**config.mk**
```make
export PLATFORM = ihp-sg13g2
export DESIGN_NAME = calc_op_sequencer
export DESIGN_NICKNAME = d
export VERILOG_FILES = /design/src/rtl/calc_pkg.sv /design/src/rtl/calc_iter_counter.sv /design/src/rtl/calc_op_sequencer.sv
export SDC_FILE = /design/constraint.sdc
export NUM_CORES = 1
export LEC_CHECK = 0
export ABC_AREA = 1
export BUFFER_PORTS_ARGS = -buffer_cell sg13g2_buf_2
export CAP_MARGIN = 20
export CELL_PAD_IN_SITES_DETAIL_PLACEMENT = 2
export CELL_PAD_IN_SITES_GLOBAL_PLACEMENT = 2
export CORE_MARGIN = 22
export CORE_UTILIZATION = 30
export CTS_CLUSTER_SIZE = 8
export DETAILED_ROUTE_END_ITERATION = 7
export GPL_TIMING_DRIVEN = 0
export PLACE_DENSITY = 0.72
export SYNTH_ARGS = -nofsm -noshare
export SYNTH_HDL_FRONTEND = slang
export SYNTH_SLANG_ARGS = --single-unit
```
**constraint.sdc**
```tcl
create_clock -name clk -period 1.72 [get_ports clk]
set_input_delay 0.172 -clock clk [delete_from_list [all_inputs] [get_ports clk]]
set_output_delay 0.172 -clock clk [all_outputs]
set_load 0.02 [all_outputs]
```
**src/rtl/calc_pkg.sv**
```systemverilog
`default_nettype none
// ============================================================================
// Module   : calc_pkg
// Purpose  : Shared opcode and FSM state encodings for the calculator front end
// Revision : 1.0  initial release
// ============================================================================
package calc_pkg;

    localparam logic [1:0] OP_ADD = 2'b00;
    localparam logic [1:0] OP_SUB = 2'b01;
    localparam logic [1:0] OP_MUL = 2'b10;
    localparam logic [1:0] OP_DIV = 2'b11;

    typedef enum logic [1:0] {
        ST_IDLE = 2'b00,
        ST_EXEC = 2'b01,
        ST_DONE = 2'b10
    } calc_state_t;

endpackage
`default_nettype wire

```
**src/rtl/calc_iter_counter.sv**
```systemverilog
`default_nettype none
// ============================================================================
// Module   : calc_iter_counter
// Purpose  : Saturating iteration counter for the multi-cycle MUL/DIV sequences
// Revision : 1.0  initial release
// ============================================================================
module calc_iter_counter #(
    parameter int WIDTH = 8,
    parameter int CNT_W = $clog2(WIDTH)
) (
    input  logic             clk,
    input  logic             rstn,
    input  logic             clr,
    input  logic             en,
    output logic [CNT_W-1:0] cnt,
    output logic             last
);

    localparam logic [CNT_W-1:0] C_LAST = CNT_W'(WIDTH - 1);

    assign last = (cnt == C_LAST);

    // Holds at the final index so the debug step output never wraps
    always_ff @(posedge clk or negedge rstn) begin
        if (!rstn) begin
            cnt <= '0;
        end else if (clr) begin
            cnt <= '0;
        end else if (en && !last) begin
            cnt <= cnt + CNT_W'(1);
        end
    end

endmodule
`default_nettype wire

```
**src/rtl/calc_op_sequencer.sv**
```systemverilog
`default_nettype none
// ============================================================================
// Module   : calc_op_sequencer
// Purpose  : Request/response sequencer for add, sub, shift-add mul, restoring div
// Revision : 1.0  initial release
// ============================================================================
module calc_op_sequencer
    import calc_pkg::*;
#(
    parameter int   WIDTH = 8,
    localparam int  CNT_W = $clog2(WIDTH)
) (
    input  logic               clk,
    input  logic               rstn,
    input  logic               req_valid,
    output logic               req_ready,
    input  logic [1:0]         req_op,
    input  logic [WIDTH-1:0]   req_a,
    input  logic [WIDTH-1:0]   req_b,
    output logic               rsp_valid,
    input  logic               rsp_ready,
    output logic [2*WIDTH-1:0] rsp_result,
    output logic               rsp_div0,
    output logic               busy,
    output logic [CNT_W-1:0]   step
);

    calc_state_t          r_state;
    logic [1:0]           r_op;
    logic [WIDTH-1:0]     r_a;
    logic [WIDTH-1:0]     r_b;
    logic [2*WIDTH-1:0]   r_acc;

    logic                 w_accept;
    logic                 w_last;
    logic [CNT_W-1:0]     w_step;
    logic [WIDTH:0]       w_mul_sum;
    logic [WIDTH:0]       w_mul_hi;
    logic [2*WIDTH-1:0]   w_mul_next;
    logic [WIDTH:0]       w_div_shift;
    logic [WIDTH-1:0]     w_div_diff;
    logic                 w_div_ge;
    logic [2*WIDTH-1:0]   w_div_next;
    logic [2*WIDTH-1:0]   w_result;

    assign w_accept  = req_valid && (r_state == ST_IDLE);
    assign req_ready = (r_state == ST_IDLE);
    assign busy      = (r_state != ST_IDLE);
    assign step      = w_step;

    calc_iter_counter #(
        .WIDTH (WIDTH),
        .CNT_W (CNT_W)
    ) u_iter_counter (
        .clk  (clk),
        .rstn (rstn),
        .clr  (w_accept),
        .en   (r_state == ST_EXEC),
        .cnt  (w_step),
        .last (w_last)
    );

    // MUL: r_acc = {partial product, remaining multiplier bits}
    assign w_mul_sum  = {1'b0, r_acc[2*WIDTH-1:WIDTH]} + {1'b0, r_a};
    assign w_mul_hi   = r_acc[0] ? w_mul_sum : {1'b0, r_acc[2*WIDTH-1:WIDTH]};
    assign w_mul_next = {w_mul_hi, r_acc[WIDTH-1:1]};

    // DIV: r_acc = {partial remainder, dividend bits shifting into quotient}
    assign w_div_shift = {r_acc[2*WIDTH-1:WIDTH], r_acc[WIDTH-1]};
    assign w_div_ge    = (w_div_shift >= {1'b0, r_b});
    assign w_div_diff  = w_div_shift[WIDTH-1:0] - r_b;
    assign w_div_next  = {(w_div_ge ? w_div_diff : w_div_shift[WIDTH-1:0]),
                          r_acc[WIDTH-2:0], w_div_ge};

    always_comb begin
        w_result = r_acc;
        case (r_op)
            OP_ADD:  w_result = {{WIDTH{1'b0}}, r_a} + {{WIDTH{1'b0}}, r_b};
            OP_SUB:  w_result = {{WIDTH{1'b0}}, r_a} - {{WIDTH{1'b0}}, r_b};
            default: w_result = r_acc;
        endcase
    end

    always_ff @(posedge clk or negedge rstn) begin
        if (!rstn) begin
            r_state    <= ST_IDLE;
            r_op       <= OP_ADD;
            r_a        <= '0;
            r_b        <= '0;
            r_acc      <= '0;
            rsp_valid  <= 1'b0;
            rsp_result <= '0;
            rsp_div0   <= 1'b0;
        end else begin
            case (r_state)
                ST_IDLE: begin
                    if (req_valid) begin
                        r_op     <= req_op;
                        r_a      <= req_a;
                        r_b      <= req_b;
                        rsp_div0 <= 1'b0;
                        case (req_op)
                            OP_MUL: begin
                                r_acc   <= {{WIDTH{1'b0}}, req_b};
                                r_state <= ST_EXEC;
                            end
                            OP_DIV: begin
                                if (req_b == '0) begin
                                    r_acc   <= {req_a, {WIDTH{1'b1}}};
                                    r_state <= ST_DONE;
                                end else begin
                                    r_acc   <= {{WIDTH{1'b0}}, req_a};
                                    r_state <= ST_EXEC;
                                end
                            end
                            default: r_state <= ST_DONE;
                        endcase
                    end
                end
                ST_EXEC: begin
                    r_acc <= (r_op == OP_MUL) ? w_mul_next : w_div_next;
                    if (w_last) begin
                        r_state <= ST_DONE;
                    end
                end
                ST_DONE: begin
                    // First DONE cycle registers the response; later cycles wait for the consumer
                    if (!rsp_valid) begin
                        rsp_valid  <= 1'b1;
                        rsp_result <= w_result;
                        rsp_div0   <= (r_op == OP_DIV) && (r_b == '0);
                    end else if (rsp_ready) begin
                        rsp_valid <= 1'b0;
                        r_state   <= ST_IDLE;
                    end
                end
                default: r_state <= ST_IDLE;
            endcase
        end
    end

endmodule
`default_nettype wire

```
==> flow_summary.json <==
{
  "tap-cell-count": 0,
  "netlist_area_sq_um": 7420,
  "setup_tns_ns": -0.00299,
  "clock_skew_ns": 0.0128,
  "port_buffers": 43,
  "grt.metal4_usage_pct": 0.123,
  "grtUsageTotal_pct": 7.84,
  "number_of_buffers_added_to_fix_hold_violations_after_cts": 0,
  "floorplan.rows": 41,
  "route.metal3.wl_microns": 10400,
  "grt_busiest_layer": "Metal2",
  "grt_remaining_overflow": 0,
  "timing.final.crit_share_pct": 100,
  "post-route-min-period_ns": 1.72,
  "maxSlewHeadroom_pct": 87.3,
  "metal2Wirelength_microns": 12400,
  "yosys.cell_types.count": 29,
  "worst_slack_ns": -0.00299,
  "report.final.hold_viol_count": 0,
  "power_density_nw_per_um2": 1120,
  "crit_arrival_ns": 1.90,
  "layout-drive-gt1-share_pct": 21.8,
  "grt_first_pass_wirelength_microns": 34200,
  "detail_route.wirelength_microns": 23300,
  "first_global_vias": 4653,
  "critPathMaxFanout": 8,
  "use_metal2_pct": 19.1,
  "setup-violations-final": 1,
  "post_synth_inst_count": 571,
  "routedWlPerCell_microns": 32.3,
  "worstSetupEndpointType": "flop",
  "p_comb_share_pct": 53.2,
  "maxSlewViolCount": 0,
  "die_ar_sq_um": 40500,
  "initial_core_util_pct": 30.5,
  "ff2ff_path_depth": 19,
  "worstReg2RegEnd": "r_acc[10]$_DFFE_PN0P_",
  "seq_area_frac_synth_pct": 37.7,
  "dp_hpwl_microns": 17800,
  "rsz0062_at_grt": "true",
  "min_from": "req_a[0]",
  "post_synth.cell_area_avg_sq_um": 13.0,
  "max_fanout_violation_count": 1,
  "timing.hold.worst_endpoint": "r_a[0]$_DFFE_PN0P_",
  "synth_compound_gate_area_share_pct": 16.4,
  "p_leak_nw": 968,
  "floorplan.die.height_microns": 201,
  "share_of_total_power_in_sequential_cells_pct": 28.3,
  "route.antenna.remaining_nets": 0,
  "num_vias": 4376,
  "num_io_pins": 45,
  "clockRootBuffer": "sg13g2_buf_8",
  "synth_warnings": 1,
  "hold_worst_slack_ns": 0.0527,
  "area.growth.synth_to_final_pct": 27.1,
  "violations": "max-fanout violations, negative setup slack",
  "clock_transition_at_the_registers_of_the_reported_paths_ns": 0.03,
  "dr_wl_metal4_microns": 490,
  "share_clk_of_total_power_pct": 18.5,
  "gp_congestion": 0.511,
  "hp-class": "in -> reg",
  "r2r_slack_ns": -0.003,
  "path_type_of_the_worst_setup_path": "reg -> reg",
  "worstHoldPathCells": 3,
  "net_count_after_synthesis": 593,
  "deepest_clock_path_buffer_count": 2,
  "dr.pass1.iters": 4,
  "via_density_per_instance": 6.08,
  "grt_antenna_before_repair": 0,
  "largest_net_degree_at_the_start_of_global_routing": 17,
  "yosys_register_bits": 57,
  "core-area_sq_um": 24300,
  "largest_family_of_logic_cells_by_synthesized_area": "simple AND/OR/NAND/NOR gates",
  "n_antenna_cell": 0,
  "power.net_switching_mw": 4.10,
  "max_clock_freq_mhz": 580,
  "cap_violations": 0,
  "status": "complete, but fails checks",
  "p_int_mw": 6.47,
  "switching_share_pct": 38.8,
  "die_w_microns": 201,
  "critPathLaunchType": "flop",
  "post_synth_mux_area_share_pct": 0.734,
  "synthesized_area_fraction_occupied_by_and_or_nand_nor_cells_pct": 27.8,
  "worst_slew_pin_slew_ns": 0.319,
  "clock_sinks": 57,
  "groute.layer.metal3.usage_pct": 12.8,
  "drt-initial-drc-count": 204,
  "clock_tree_from_tritoncts": "done",
  "ctsHtreeMaxLevel": 4,
  "synthXorXnorAreaFrac_pct": 5.48,
  "final_nets": 737,
  "rr_startpoint": "r_b[0]$_DFFE_PN0P_",
  "worstSkewPairLatency_ns": 0.31,
  "route.detailed.drc": 0,
  "crit_required_ns": 1.90,
  "vdd_drop_max_mv": 22.0,
  "numCtsBuffers": 17
}
-- final cells by class --
class	instances	area, sq um
buffer	35	492
fill	1741	14900
sequential	57	2800
clock inverter	7	38.1
multi-input combinational	406	3830
clock buffer	17	749
inverter	73	417
timing repair buffer	125	1100
-- stage by stage --
stage,total power [mW],util (%),instances,setup WS [ns],cell area (sq um)
finish,10.6,38.7,720,-0.00299,9420
global route,11.3,38.7,720,-0.117,9420
CTS,9.85,36.7,681,0.00328,8940
detailed placement,7.63,32.9,641,-0.320,8000
global placement,7.31,32.1,614,-0.0179,7810
floorplan,6.19,-,571,0.311,7420
-- cells in the final DEF, fill, tap and decap left out, drive strengths merged --
cell / instances
buf: 177
nand2: 127
inv: 80
dfrbpq: 57
a21oi: 54
nor2: 46
o21ai: 41
nand3: 33
a22oi: 26
xnor2: 18
nor3: 11
nand2b: 11
xor2: 10
nor2b: 8
and2: 6
nor4: 5
mux2: 3
a221oi: 3
a21o: 2
nand4: 2
-- synth_stat cells --
master           number  area [sq um]
sg13g2_a21oi_1       53           481
sg13g2_buf_4          5          72.6
sg13g2_buf_1         13          94.3
sg13g2_nand2_1      107           777
sg13g2_a21oi_2        1          14.5
sg13g2_inv_1         70           381
sg13g2_nor2_2         5          54.4
sg13g2_a22oi_1       26           282
sg13g2_a21o_1         2          25.4
sg13g2_nand4_1        2          21.8
sg13g2_nor3_2         1          16.3
sg13g2_dfrbpq_1      57          2790
sg13g2_buf_2          6          54.4
sg13g2_nor4_1         5          54.4
sg13g2_o21ai_1       41           372
sg13g2_nand2_2       20           218
sg13g2_nor3_1        10          90.7
sg13g2_nand2b_1      10          90.7
sg13g2_buf_8         11           259
sg13g2_xnor2_1       18           261
sg13g2_nand2b_2       1          14.5
sg13g2_inv_2          3          21.8
sg13g2_and2_1         6          54.4
sg13g2_mux2_1         3          54.4
sg13g2_nor2b_1        8          72.6
sg13g2_nor2_1        41           298
sg13g2_a221oi_1       3          43.5
sg13g2_xor2_1        10           145
sg13g2_nand3_1       33           299
-- repair_timing --
item,in CTS,in global routing
setup buffers,16,40
resized for setup,10,40
pin swaps,1,21
setup endpoints to repair,11,29
-- cells by family after synthesis --
family	after synthesis
AOI/OAI and AO/OA	126
and+or+nand+nor	249
muxes	3
DFF	57
xor gates and xnor gates	28
buffers and inverters	108
-- layer usage --
| layer | vias to the layer above | part of all wire, % |
|---|---|---|
| Metal4 | 0 | 2.1 |
| Metal3 | 72 | 45 |
| Metal2 | 2099 | 53 |
| Metal5 | - | 0 |
| Metal1 | 2205 | - |
-- worst max-delay path: stages, from the launching register on --
cell,delay (ns)
sg13g2_dfrbpq_2,0.18
sg13g2_buf_8,0.08
sg13g2_nand2_2,0.07
sg13g2_a21oi_2,0.09
sg13g2_nand2_2,0.08
sg13g2_nand3_1,0.07
sg13g2_nand2_2,0.08
sg13g2_nand2_2,0.04
sg13g2_nand2_2,0.05
sg13g2_nand2_2,0.04
sg13g2_nand3_1,0.12
sg13g2_nand3_1,0.08
sg13g2_buf_1,0.09
sg13g2_nand2_2,0.08
sg13g2_buf_8,0.10
sg13g2_buf_16,0.08
sg13g2_o21ai_1,0.10
sg13g2_nand2_1,0.07
sg13g2_nand2_1,0.04
sg13g2_a21oi_1,0.05
-- power by group through the flow --
| stage | sequential, mW | combinational, mW | clock, mW |
|---|---|---|---|
| after detailed placement | 3.01 | 4.62 | 0 |
| after CTS | 3.00 | 4.86 | 1.99 |
| after floorplan | 3.04 | 3.15 | 0 |
| after global routing | 3.05 | 6.16 | 2.06 |
| after global placement | 2.99 | 4.32 | 0 |
| final | 2.99 | 5.62 | 1.96 |
-- sequential cells by signal, summed over array words and instances, names as in the netlist --
register	flops
r_a	8
u_iter_counter.cnt	3
rsp_div0	1
r_b	8
r_state	2
r_op	2
rsp_result	16
r_acc	16
rsp_valid	1
-- worst max-delay path by stage --
stage                               startpoint                         to  slack, ns
after floorplan             r_b[1]$_DFFE_PN0P_  rsp_result[8]$_DFFE_PN0P_       0.31
after global placement    r_acc[8]$_DFFE_PN0P_       r_acc[9]$_DFFE_PN0P_      -0.02
after detailed placement  r_acc[8]$_DFFE_PN0P_       r_acc[9]$_DFFE_PN0P_      -0.32
after CTS                 r_acc[8]$_DFFE_PN0P_      r_acc[14]$_DFFE_PN0P_      0.003
after global routing        r_b[0]$_DFFE_PN0P_      r_acc[13]$_DFFE_PN0P_      -0.12
final                       r_b[0]$_DFFE_PN0P_      r_acc[10]$_DFFE_PN0P_     -0.003
No activity file was read; power rests on OpenSTA's default activity.
